==> src/rtl/duty_trace_sequencer.sv <==
`default_nettype none
// ============================================================================
// Module      : duty_trace_sequencer
// Description : Record / playback / clear sequencer for the duty-cycle trace
//               RAM (separate X and Y arrays, 2^AW words of DW bits). Owns all
//               RAM addressing and drives registered DC_X/DC_Y to the PWM.
//               Optional feature macro: PLAY_ONESHOT_EN (play the trace once,
//               then return to IDLE instead of looping).
// Revision    : 1.0 - initial release
// ============================================================================
module duty_trace_sequencer #(
    parameter int AW       = 8,
    parameter int DW       = 6,
    parameter int STEP_DIV = 4096
) (
    input  logic          sysclk,
    input  logic          Reset_Sw,
    input  logic          Storage_Sw,
    input  logic          Play_Sw,
    input  logic          Clear_Sw,
    input  logic          Bt_Any,
    input  logic [DW-1:0] Duty_X,
    input  logic [DW-1:0] Duty_Y,
    input  logic [DW-1:0] Rd_X,
    input  logic [DW-1:0] Rd_Y,
    output logic          Wr_En,
    output logic [AW-1:0] Wr_Addr,
    output logic [DW-1:0] Wr_X,
    output logic [DW-1:0] Wr_Y,
    output logic [AW-1:0] Rd_Addr,
    output logic [DW-1:0] DC_X,
    output logic [DW-1:0] DC_Y,
    output logic [AW:0]   Count,
    output logic          Full,
    output logic          Playing,
    output logic          Busy
);

    localparam int            DIVW        = (STEP_DIV > 1) ? $clog2(STEP_DIV) : 1;
    localparam logic [DIVW-1:0] C_LAST_DIV  = DIVW'(STEP_DIV - 1);
    localparam logic [AW:0]   C_DEPTH     = {1'b1, {AW{1'b0}}};
    localparam logic [AW-1:0] C_LAST_ADDR = {AW{1'b1}};

`ifdef PLAY_ONESHOT_EN
    localparam logic C_ONESHOT = 1'b1;
`else
    localparam logic C_ONESHOT = 1'b0;
`endif

    typedef enum logic [1:0] {
        ST_IDLE   = 2'd0,
        ST_RECORD = 2'd1,
        ST_PLAY   = 2'd2,
        ST_CLEAR  = 2'd3
    } state_t;

    state_t          state_q;
    logic            bt_q;
    logic            clr_q;
    logic            clr_pend_q;   // clear edge seen while leaving RECORD/PLAY
    logic            done_q;       // one-shot finished; wait for Play_Sw low
    logic [1:0]      chg_q;        // read-address change pipeline (RAM + out reg)
    logic [DIVW-1:0] div_q;
    logic [AW:0]     count_q;
    logic            wr_en_q;
    logic [AW-1:0]   wr_addr_q;
    logic [DW-1:0]   wr_x_q;
    logic [DW-1:0]   wr_y_q;
    logic [AW-1:0]   rd_addr_q;    // doubles as the playback pointer
    logic [DW-1:0]   dc_x_q;
    logic [DW-1:0]   dc_y_q;
    logic            playing_q;
    logic            busy_q;

    logic            bt_evt;
    logic            clr_evt;
    logic            play_req;
    logic            full;
    logic [AW:0]     last_idx;
    logic            at_last;
    logic            div_tc;

    // Event detection, request qualification and playback terminal conditions
    assign bt_evt   = Bt_Any & ~bt_q;
    assign clr_evt  = Clear_Sw & ~clr_q;
    assign play_req = Play_Sw & ~done_q;
    assign full     = (count_q == C_DEPTH);
    assign last_idx = count_q - (AW+1)'(1);
    assign at_last  = ({1'b0, rd_addr_q} == last_idx);
    assign div_tc   = (div_q == C_LAST_DIV);

    // Mode sequencer: state, RAM addressing, counters and registered outputs
    always_ff @(posedge sysclk or posedge Reset_Sw) begin
        if (Reset_Sw) begin
            state_q    <= ST_IDLE;
            bt_q       <= 1'b0;
            clr_q      <= 1'b0;
            clr_pend_q <= 1'b0;
            done_q     <= 1'b0;
            chg_q      <= 2'b00;
            div_q      <= '0;
            count_q    <= '0;
            wr_en_q    <= 1'b0;
            wr_addr_q  <= '0;
            wr_x_q     <= '0;
            wr_y_q     <= '0;
            rd_addr_q  <= '0;
            dc_x_q     <= '0;
            dc_y_q     <= '0;
            playing_q  <= 1'b0;
            busy_q     <= 1'b0;
        end else begin
            bt_q    <= Bt_Any;
            clr_q   <= Clear_Sw;
            wr_en_q <= 1'b0;
            chg_q   <= {chg_q[0], 1'b0};
            if (!Play_Sw) begin
                done_q <= 1'b0;
            end

            case (state_q)
                ST_IDLE: begin
                    if (clr_evt || clr_pend_q) begin
                        state_q    <= ST_CLEAR;
                        clr_pend_q <= 1'b0;
                        busy_q     <= 1'b1;
                        wr_en_q    <= 1'b1;
                        wr_addr_q  <= '0;
                        wr_x_q     <= '0;
                        wr_y_q     <= '0;
                        count_q    <= '0;
                        dc_x_q     <= '0;
                        dc_y_q     <= '0;
                        chg_q      <= 2'b00;
                    end else if (play_req) begin
                        state_q   <= ST_PLAY;
                        playing_q <= 1'b1;
                        rd_addr_q <= '0;
                        div_q     <= '0;
                        chg_q     <= 2'b01;
                    end else if (Storage_Sw) begin
                        state_q <= ST_RECORD;
                    end
                end

                ST_RECORD: begin
                    if (clr_evt) begin
                        state_q    <= ST_IDLE;
                        clr_pend_q <= 1'b1;
                    end else if (play_req) begin
                        state_q   <= ST_PLAY;
                        playing_q <= 1'b1;
                        rd_addr_q <= '0;
                        div_q     <= '0;
                        chg_q     <= 2'b01;
                    end else if (!Storage_Sw) begin
                        state_q <= ST_IDLE;
                    end else if (bt_evt && !full) begin
                        wr_en_q   <= 1'b1;
                        wr_addr_q <= count_q[AW-1:0];
                        wr_x_q    <= Duty_X;
                        wr_y_q    <= Duty_Y;
                        count_q   <= count_q + (AW+1)'(1);
                    end
                end

                ST_PLAY: begin
                    if (clr_evt) begin
                        state_q    <= ST_IDLE;
                        clr_pend_q <= 1'b1;
                        playing_q  <= 1'b0;
                        chg_q      <= 2'b00;
                    end else if (!Play_Sw) begin
                        state_q   <= ST_IDLE;
                        playing_q <= 1'b0;
                        chg_q     <= 2'b00;
                    end else if (count_q == '0) begin
                        // Nothing recorded: park at entry 0 and output zero duty
                        rd_addr_q <= '0;
                        div_q     <= '0;
                        dc_x_q    <= '0;
                        dc_y_q    <= '0;
                    end else begin
                        if (chg_q[1]) begin
                            dc_x_q <= Rd_X;
                            dc_y_q <= Rd_Y;
                        end
                        if (div_tc) begin
                            div_q <= '0;
                            if (at_last) begin
                                if (C_ONESHOT) begin
                                    state_q   <= ST_IDLE;
                                    playing_q <= 1'b0;
                                    done_q    <= 1'b1;
                                    chg_q     <= 2'b00;
                                end else begin
                                    rd_addr_q <= '0;
                                    chg_q     <= 2'b01;
                                end
                            end else begin
                                rd_addr_q <= rd_addr_q + AW'(1);
                                chg_q     <= 2'b01;
                            end
                        end else begin
                            div_q <= div_q + DIVW'(1);
                        end
                    end
                end

                ST_CLEAR: begin
                    // One zero word per cycle; inputs ignored until the sweep ends
                    if (wr_addr_q == C_LAST_ADDR) begin
                        state_q <= ST_IDLE;
                        busy_q  <= 1'b0;
                    end else begin
                        wr_en_q   <= 1'b1;
                        wr_addr_q <= wr_addr_q + AW'(1);
                    end
                end

                default: begin
                    state_q <= ST_IDLE;
                end
            endcase
        end
    end

    assign Wr_En   = wr_en_q;
    assign Wr_Addr = wr_addr_q;
    assign Wr_X    = wr_x_q;
    assign Wr_Y    = wr_y_q;
    assign Rd_Addr = rd_addr_q;
    assign DC_X    = dc_x_q;
    assign DC_Y    = dc_y_q;
    assign Count   = count_q;
    assign Full    = full;
    assign Playing = playing_q;
    assign Busy    = busy_q;

endmodule
`default_nettype wire
==> config.mk <==
export PLATFORM = asap7
export DESIGN_NAME = duty_trace_sequencer
export DESIGN_NICKNAME = d
export VERILOG_FILES = /design/src/rtl/duty_trace_sequencer.sv
export SDC_FILE = /design/constraint.sdc
export NUM_CORES = 1
export LEC_CHECK = 0
export ABC_AREA = 1
export BUFFER_PORTS_ARGS = -buffer_cell BUFx4_ASAP7_75t_R
export CORE_MARGIN = 1.2
export CORE_UTILIZATION = 30
export CORNER = TC
export DETAILED_ROUTE_END_ITERATION = 8
export SLEW_MARGIN = 15
export SYNTH_ARGS = -nofsm -noshare
export SYNTH_HDL_FRONTEND = slang
export SYNTH_SLANG_ARGS = --single-unit
==> constraint.sdc <==
# times in ps, capacitances in fF
create_clock -name sysclk -period 320 [get_ports sysclk]
set_input_delay 48 -clock sysclk [delete_from_list [all_inputs] [get_ports sysclk]]
set_output_delay 48 -clock sysclk [all_outputs]
set_load 0.5 [all_outputs]
==> results of run 1 <==
## where the power goes
part | total, mW | internal (mW) | leakage [nW] | switching, mW
clock network | 0.201 | 0.104 | 2.52 | 0.0969
logic | 0.637 | 0.280 | 57.2 | 0.357
registers | 0.284 | 0.244 | 10.7 | 0.0403
total | 1.12 | 0.628 | 70.4 | 0.494
## cell families (layout without fill, tap and decap cells)
kind of cell           Yosys count  count (layout)  share of synthesized area (%)
buffers and inverters          109             251                          8.777
AO/OA/AOI/OAI                  113             113                          21.16
XOR/XNOR                        16              16                          3.971
flip-flops                      71              71                          41.65
other                            1              71                        0.06769
AND/OR/NAND/NOR                160             160                          24.37
## cell usage in the layout, fill, tap and decap left out, types with 4 or more instances in the layout
cell	Yosys	routed
BUFx4	0	90
INVx1	86	83
DFFASRHQNx1	71	71
TIEHIx1	1	71
BUFx3	2	50
NAND2x1	48	46
OAI21x1	40	40
NOR2x1	34	34
AOI21x1	25	25
AND3x1	22	22
AO22x1	14	14
XOR2x2	14	14
OR4x1	14	14
AND2x2	14	13
INVx2	7	9
AOI211x1	9	9
AO21x1	8	8
OA21x2	8	8
NAND3x1	7	7
NAND2x2	4	6
BUFx6f	1	6
NOR2x2	5	5
OR3x1	5	5
INVx3	1	4
NOR3x1	4	4
## routing by layer
layer,up-vias,part of all wire (%),track usage [%]
M4,58,7.8,2.148
M5,0,4.0,1.989
M2,2630,41,13.25
M1,1862,-,-
M6,0,0,0
M7,-,0,0
M3,190,48,11.22
## cell type report
| class | instances | area share, % |
|---|---|---|
| multi-input combinational | 289 | 37.65 |
| tap | 106 | 3.618 |
| clock buffer | 13 | 1.997 |
| tie | 71 | 3.635 |
| timing repair buffer | 141 | 16.27 |
| inverter | 94 | 5.035 |
| clock inverter | 3 | 0.2902 |
| sequential | 71 | 31.51 |
## worst paths after layout
kind,from,end,slack (ps),cells after the start
setup / recovery,Count[0]$_DFFE_PP0P_,Count[4]$_DFFE_PP0P_,8,10
hold / removal,Clear_Sw,clr_q$_DFF_PP0_,7,2
setup reg to reg,Count[0]$_DFFE_PP0P_,Count[4]$_DFFE_PP0P_,8,10
hold reg to reg,chg_q[0]$_DFF_PP0_,chg_q[1]$_DFF_PP0_,50,1
max in group asynchronous,Reset_Sw,Wr_Y[4]$_DFFE_PP0P_,262,3
min in group asynchronous,Reset_Sw,Playing$_DFFE_PP0P_,26,3
## flip-flops by register name (all words and copies together), names as in the netlist
name and cells:
clr_q 1, Rd_Addr 8, Playing 1, Wr_Addr 8, Count 9, div_q 12, Wr_X 6, state_q 2
DC_Y 6, Busy 1, Wr_Y 6, Wr_En 1, clr_pend_q 1, chg_q 2, DC_X 6, bt_q 1
## timing repair
item,in CTS,in global routing
gates resized for setup,1,5
pin swaps,5,6
setup buffers,4,5
hold endpoints to repair,2,0
endpoints found under the setup margin,10,31
hold buffers,2,0
==> metrics.yaml, run 1 <==
run_status:
  status: "finished, final reports clean"
global_route:
  grt_pass1_vias: 4601
  grt_max_degree: 72
  grt_pass1_wl_microns: 2181
  overflow: 0
  grt_use_total_pct: 5.836
route:
  drtIter0Drc: 109
  wl_per_cell_microns: 1.687
  wl_m3_microns: 633
  ant_nets: 0
  drt_first_pass_iters: 2
  drc_errors: 0
  wl_m2_microns: 539
  wl_m4_microns: 103
  totalWireLength_microns: 1329
  vias_per_cell: 6.015
  vias: 4740
cells_and_area:
  design_area_sq_um: 85.42
  drive_gt1_share_pct: 32.40
  num_antenna_cells: 0
  synthToLayoutAreaGrowth_pct: 32.20
  n_fill_cell: 1071
  final_util_pct: 40.79
  nets: 707
  fin_cells: 788
  multi_input_area_sq_um: 32.16
  regArea_sq_um: 26.91
logic_synthesis:
  synthMostInstantiatedCell: "INVx1"
  yosys-top-cells-count: "INVx1 (86), DFFASRHQNx1 (71), NAND2x1 (48), OAI21x1 (40), NOR2x1 (34)"
  ys_seq_elements: 71
  syn-cell-area_sq_um: 64.62
  synth_top_area_cell: "DFFASRHQNx1"
  synth_flop_cell: "DFFASRHQNx1"
  synth_top_cells_by_area: "DFFASRHQNx1 (42%), OAI21x1 (7.2%), NAND2x1 (6.5%)"
  ys_types: 35
  avgSynthCellArea_sq_um: 0.1375
  synth_cells: 470
  synth.top_cell.area_share_pct: 41.65
  ys_seq_area_share_pct: 41.65
  ys_warn_count: 1
  ys_async_sr_fraction_pct: 100.0
placed_design:
  port_buffers: 82
  dp_hpwl_microns: 1058
  place_inst: 763
  place.gp.congestion: 0.5606
  placed_area_sq_um: 82.52
  place_ws_ps: 1.244
floorplanning:
  rows: 53
  ioPinCount: 83
  core_sq_um: 209.4
  die_h_microns: 17.08
  chipWidth_microns: 17.08
  die-area_sq_um: 291.6
  start_util_pct: 30.86
timing:
  rsz0062_at_grt: "false"
  period_share_pct: 97.38
  period_needed_ps: 311.6
  final.setup.tns_ps: 0
  finalSetupViolCount: 0
  hold_viol_final: 0
  skew_ps: 4.154
  hold_ws_ps: 7.250
  timing_worst_slew_pin_value_ps: 113.7
  slew_headroom_pct: 64.47
  setup_ws_ps: 8.386
  slew_viol_final: 0
  clock.fmax_mhz: 3209
run:
  maxCapViolations: 0
critical_path:
  max_stage_delay_ps: 72
  cp-start-kind: "flip-flop"
  crit_fanout: 12
  cp.arrival_ps: 358
  path_cells: "NAND2x2 -> NOR2x2 -> NAND2x2 -> NOR2x2 -> NAND2x2 -> NAND2x1 -> AOI21x1 -> BUFx4f -> AND2x2 -> OA21x2"
  crit_required_ps: 366
  path_class: "reg2reg"
  cp_common_cell: "NAND2x2"
  cp_slowest_cell: "DFFASRHQNx1"
  crit_family: "simple AND/OR/NAND/NOR gates"
  end_kind: "flip-flop"
  critPathBufInv: 1
clock_tree:
  clock-sinks: 71
  cts_root_buf: "BUFx4"
  clock_path_buffers: 2
  clk_latency_ps: 63
  cts_tree: "done"
  cts_made_buffers: 9
  cts_htree_levels: 3
  clk_pin_slew_worst_paths_ps: 25
pwr:
  p_leak_nw: 70.38
  vdd_ir_drop_max_uv: 3696
  power_density_mw_per_mm2: 13140
  total_power_mw: 1.122
worst_hold_path:
  min_path_type: "in2reg"
(Power assumes the default switching activity.)
==> inputs of run 2 (changes only) <==
REMOVE_ABC_BUFFERS = 1   (was unset)
==> run 2 against run 1 <==
The flow now finishes with violations (setup timing); critical path depth shrank 2; non-clock buffer count is the same; via count grew 0.21%; first-iteration DRC count shrank 19%; hold slack gained 1.4 ps; count of clock-buffer cells in the layout is the same; core utilization grew 0.10 points; clock skew shrank 0.17 ps; global-route usage shrank 0.11 points; clock power shrank 4%; critical endpoint is now Full.
==> metrics.yaml, run 2 (synthesis results as in run 1) <==
floorplanning:
  chipWidth_microns: 17.08
  start_util_pct: 30.86
  die-area_sq_um: 291.6
  ioPinCount: 83
  die_h_microns: 17.08
  rows: 53
  core_sq_um: 209.4
clock_tree:
  cts_tree: "done"
  clock-sinks: 71
  cts_htree_levels: 3
  clock_path_buffers: 2
  cts_made_buffers: 9
  clk_latency_ps: 64
  clk_pin_slew_worst_paths_ps: 23
  cts_root_buf: "BUFx4"
pwr:
  total_power_mw: 1.149
  vdd_ir_drop_max_uv: 4025
  p_leak_nw: 70.68
  power_density_mw_per_mm2: 13410
cells_and_area:
  nets: 707
  synthToLayoutAreaGrowth_pct: 32.54
  multi_input_area_sq_um: 32.16
  n_fill_cell: 1064
  drive_gt1_share_pct: 32.40
  regArea_sq_um: 26.91
  design_area_sq_um: 85.64
  largest_register_ffs: 12
  num_antenna_cells: 0
  regMostFlops: "div_q"
  final_common_cell: "BUFx4"
  layout_common_cells: "BUFx4 (90), INVx1 (83), DFFASRHQNx1 (71), TIEHIx1 (71)"
critical_path:
  cp-start-kind: "flip-flop"
  reg2reg_depth: 12
  path_class: "reg2out"
  cp.arrival_ps: 272
  end_kind: "primary output"
  crit_required_ps: 272
  crit_fanout: 2
timing:
  skew_ps: 3.986
  hold_viol_final: 0
  setup_ws_ps: -0.3483
  period_needed_ps: 320.3
  rsz0062_at_grt: "true"
  slew_viol_final: 0
  clock.fmax_mhz: 3122
  timing_worst_slew_pin_value_ps: 120.6
  finalSetupViolCount: 1
  slew_headroom_pct: 62.30
  period_share_pct: 100.1
  final.setup.tns_ps: -0.3483
route:
  drc_errors: 0
  vias: 4750
  vias_per_cell: 6.028
  totalWireLength_microns: 1327
  drtIter0Drc: 88
  wl_per_cell_microns: 1.684
  drt_first_pass_iters: 4
  ant_nets: 0
worst_hold_path:
  hold_depth: 2
  min_path_type: "in2reg"
global_route:
  overflow: 0
  grt_pass1_vias: 4530
  grt_pass1_wl_microns: 2152
  grt_max_degree: 47
  grt_use_total_pct: 5.722
placed_design:
  placed_area_sq_um: 82.04
  place.gp.congestion: 0.5327
  dp_hpwl_microns: 1065
  port_buffers: 82
run_status:
  violations: "setup timing"
  status: "complete, but fails checks"
run:
  maxCapViolations: 0
## run 2: worst paths after layout
| kind | from | to | slack (ps) |
|---|---|---|---|
| max | Count[4]$_DFFE_PP0P_ | Full | -0.3 |
| min | Bt_Any | bt_q$_DFF_PP0_ | 9 |
| max reg2reg | Count[4]$_DFFE_PP0P_ | Count[2]$_DFFE_PP0P_ | 3 |
| min reg2reg | chg_q[0]$_DFF_PP0_ | chg_q[1]$_DFF_PP0_ | 50 |
| max in group asynchronous | Reset_Sw | div_q[2]$_DFFE_PP0P_ | 199 |
| min in group asynchronous | Reset_Sw | Wr_Y[2]$_DFFE_PP0P_ | 11 |
## run 2: cell type report
class / count / share of cell area (%)
Tie cell: 71 / 3.626
Timing Repair Buffer: 141 / 16.55
Clock inverter: 3 / 0.3064
Inverter: 94 / 5.056
Multi-Input combinational cell: 289 / 37.56
Clock buffer: 13 / 1.873
Sequential cell: 71 / 31.43
Tap cell: 106 / 3.609
## run 2: stage by stage
step / hold WS, ps / instances / setup slack (ps) / util [%]
2_1_floorplan: 37.62 / 525 / -99.51 / -
3_3_place_gp: 50.59 / 755 / 7.458 / 39.18
3_5_place_dp: 51.00 / 755 / 3.924 / 39.18
4_1_cts: 5.767 / 777 / -0.8553 / 40.34
5_1_grt: 4.468 / 788 / -12.17 / 40.90
6_report: 8.682 / 788 / -0.3483 / 40.90
## run 2: timing repair
action,in CTS,in global routing
endpoints found under the setup margin,1,28
cloned,0,1
setup buffers,4,10
endpoints found under the hold margin,2,0
hold buffers,2,0
gates resized for setup,4,6
pin swaps,4,7
## run 2: report_power, final
part	total [mW]	leakage (nW)	switching (mW)	internal [mW]
clock network	0.193	2.37	0.0964	0.0969
logic	0.673	57.6	0.368	0.305
registers	0.282	10.7	0.0385	0.244
## run 2: critical path, stage by stage (launching register included)
cell and delay, ps:
DFFASRHQNx1 65, NAND2x1 23, NOR2x1 23, NAND2x2 21
NOR2x2 13, NAND2x1 16, BUFx3 24, INVx3 7
BUFx6f 15
## run 2: per-layer routing
layer  routed length (microns)  track usage, %
M2                         521           12.66
M3                         662           11.73
M4                         103           2.053
M5                          40           1.411
M6                           0               0
M7                           0               0
==> inputs of run 3 (changes only) <==
CORE_MARGIN = unset   (was 1.2)
==> run 3 against run 2 <==
Sequential share of layout area grew 0.49 points; register-to-register slack better by 8 ps; hold slack got worse by 2.1 ps; highest routed layer unchanged; sequential power is essentially flat; via count shrank 2.2%; first-iteration DRC count down 17%; clock power shrank 13%; clock skew is 0.49 ps higher; the flow now finishes without violations; design area down 1.5%; sequential cell count is the same; largest power group unchanged; routed wire length up 2.5%.
==> metrics.yaml, run 3 (synthesis results as in run 1) <==
placed_design:
  place.gp.congestion: 0.5550
  placed_area_sq_um: 81.93
  dp_hpwl_microns: 1080
  place_inst: 759
  port_buffers: 82
timing:
  timing_worst_slew_pin_value_ps: 146.2
  slew_viol_final: 0
  finalSetupViolCount: 0
  period_share_pct: 96.64
  skew_ps: 4.481
  rsz0062_at_grt: "false"
  slew_headroom_pct: 54.30
  period_needed_ps: 309.2
  clock.fmax_mhz: 3234
  final.setup.tns_ps: 0
  hold_viol_final: 0
route:
  vias: 4645
  drc_errors: 0
  drtIter0Drc: 73
  drt_first_pass_iters: 3
  ant_nets: 0
  totalWireLength_microns: 1360
  wl_per_cell_microns: 1.737
  vias_per_cell: 5.932
worst_hold_path:
  hold_depth: 2
  hold_path_startpoint: "Bt_Any"
  min_path_type: "in2reg"
  holdPathEnd: "bt_q$_DFF_PP0_"
cells_and_area:
  regMostFlops: "div_q"
  final_util_pct: 39.52
  layout_common_cells: "BUFx4 (90), INVx1 (83), DFFASRHQNx1 (71), TIEHIx1 (71), NAND2x1 (47)"
  synthToLayoutAreaGrowth_pct: 30.48
  num_antenna_cells: 0
  design_area_sq_um: 84.32
  fin_cells: 783
  drive_gt1_share_pct: 31.56
  largest_register_ffs: 12
  final_common_cell: "BUFx4"
  nets: 700
clock_tree:
  clock_path_buffers: 2
  clk_pin_slew_worst_paths_ps: 24
  cts_htree_levels: 3
  clock-sinks: 71
  cts_root_buf: "BUFx4"
  clk_latency_ps: 64
  cts_tree: "done"
  cts_made_buffers: 9
pwr:
  p_sw_share_pct: 45.55
  vdd_ir_drop_max_uv: 5139
  net-switching-power_mw: 0.4954
  power_density_mw_per_mm2: 12900
  p_int_mw: 0.5922
  p_leak_nw: 67.81
  seqPwrFrac_pct: 26.0
  p_clk_share_pct: 15.4
  p_comb_share_pct: 58.6
critical_path:
  rrSetupSlack_ps: 11
  cp.arrival_ps: 356
  cp-start-kind: "flip-flop"
  crit_required_ps: 367
  crit_fanout: 7
  path_class: "reg2reg"
  rr_endpoint: "Count[8]$_DFFE_PP0P_"
  end_kind: "flip-flop"
  reg2reg_depth: 8
  r2r-start: "Count[0]$_DFFE_PP0P_"
floorplanning:
  chipWidth_microns: 16.68
  die-area_sq_um: 278.1
  core_sq_um: 213.4
  start_util_pct: 30.29
  die_h_microns: 16.68
  rows: 54
  ioPinCount: 83
global_route:
  grt_use_total_pct: 6.128
  grt_pass1_wl_microns: 2219
  grt_max_degree: 32
  overflow: 0
  grt_pass1_vias: 4683
run_status:
  status: "finished, final reports clean"
run:
  maxCapViolations: 0
-- run 3: power by group through the flow --
| stage | clock network (mW) | registers [mW] | logic (mW) |
|---|---|---|---|
| finish | 0.167 | 0.283 | 0.638 |
| global route | 0.179 | 0.286 | 0.673 |
| CTS | 0.172 | 0.283 | 0.627 |
| detailed placement | 0 | 0.289 | 0.625 |
| global placement | 0 | 0.288 | 0.620 |
| floorplan | 0 | 0.296 | 0.417 |
-- run 3: repair_timing --
action / in CTS / in global routing
setup endpoints to repair: 2 / 20
hold endpoints to repair: 2 / 0
setup buffers: 1 / 5
gates resized for setup: 3 / 1
hold buffers: 2 / 0
pin swaps: 5 / 5
-- run 3: metrics by stage --
step,worst slack [ps],hold slack [ps],total power [mW]
2_1_floorplan,-99.51,37.62,0.7134
3_3_place_gp,5.255,50.77,0.9077
4_1_cts,3.487,4.054,1.082
6_report,10.76,6.535,1.088
3_5_place_dp,1.562,51.27,0.9139
5_1_grt,0.3572,1.339,1.139
-- run 3: worst max-delay path: stages (launching register included) --
cell and delay (ps):
DFFASRHQNx1 72, BUFx3 35, NOR2x1 29, AND3x1 37, AND3x1 34, AND3x1 30, NAND2x1 13, XOR2x2 31
NOR2x1 9
-- run 3: how the worst max path moves through the flow --
stage,endpoint,depth (start not counted),slack [ps],startpoint
after floorplan,Wr_Addr[6]$_DFFE_PP0P_,10,-100,Count[0]$_DFFE_PP0P_
after CTS,Wr_Addr[6]$_DFFE_PP0P_,11,3,Wr_Addr[0]$_DFFE_PP0P_
final,Count[8]$_DFFE_PP0P_,8,11,Count[0]$_DFFE_PP0P_
after global routing,Full,7,0.4,Count[1]$_DFFE_PP0P_
after global placement,Wr_Addr[4]$_DFFE_PP0P_,9,5,Count[4]$_DFFE_PP0P_
after detailed placement,Wr_Addr[2]$_DFFE_PP0P_,11,2,Wr_Addr[0]$_DFFE_PP0P_
-- run 3: routing by layer --
metal  vias to the layer above  wire, microns  track usage (%)
M3                         184            664            12.41
M2                        2569            561            13.62
M7                           -              0                0
M5                           0             38            1.467
M6                           0              0                0
M4                          44             96            2.411
M1                        1848              -                -
-- run 3: final cells by class --
type	instances	area, sq um
fill	1037	129.0
multi-input combinational	289	32.05
sequential	71	26.91
timing repair buffer	134	13.25
inverter	94	4.287
tap	108	3.149
tie	71	3.106
clock buffer	11	1.166
clock inverter	5	0.3937
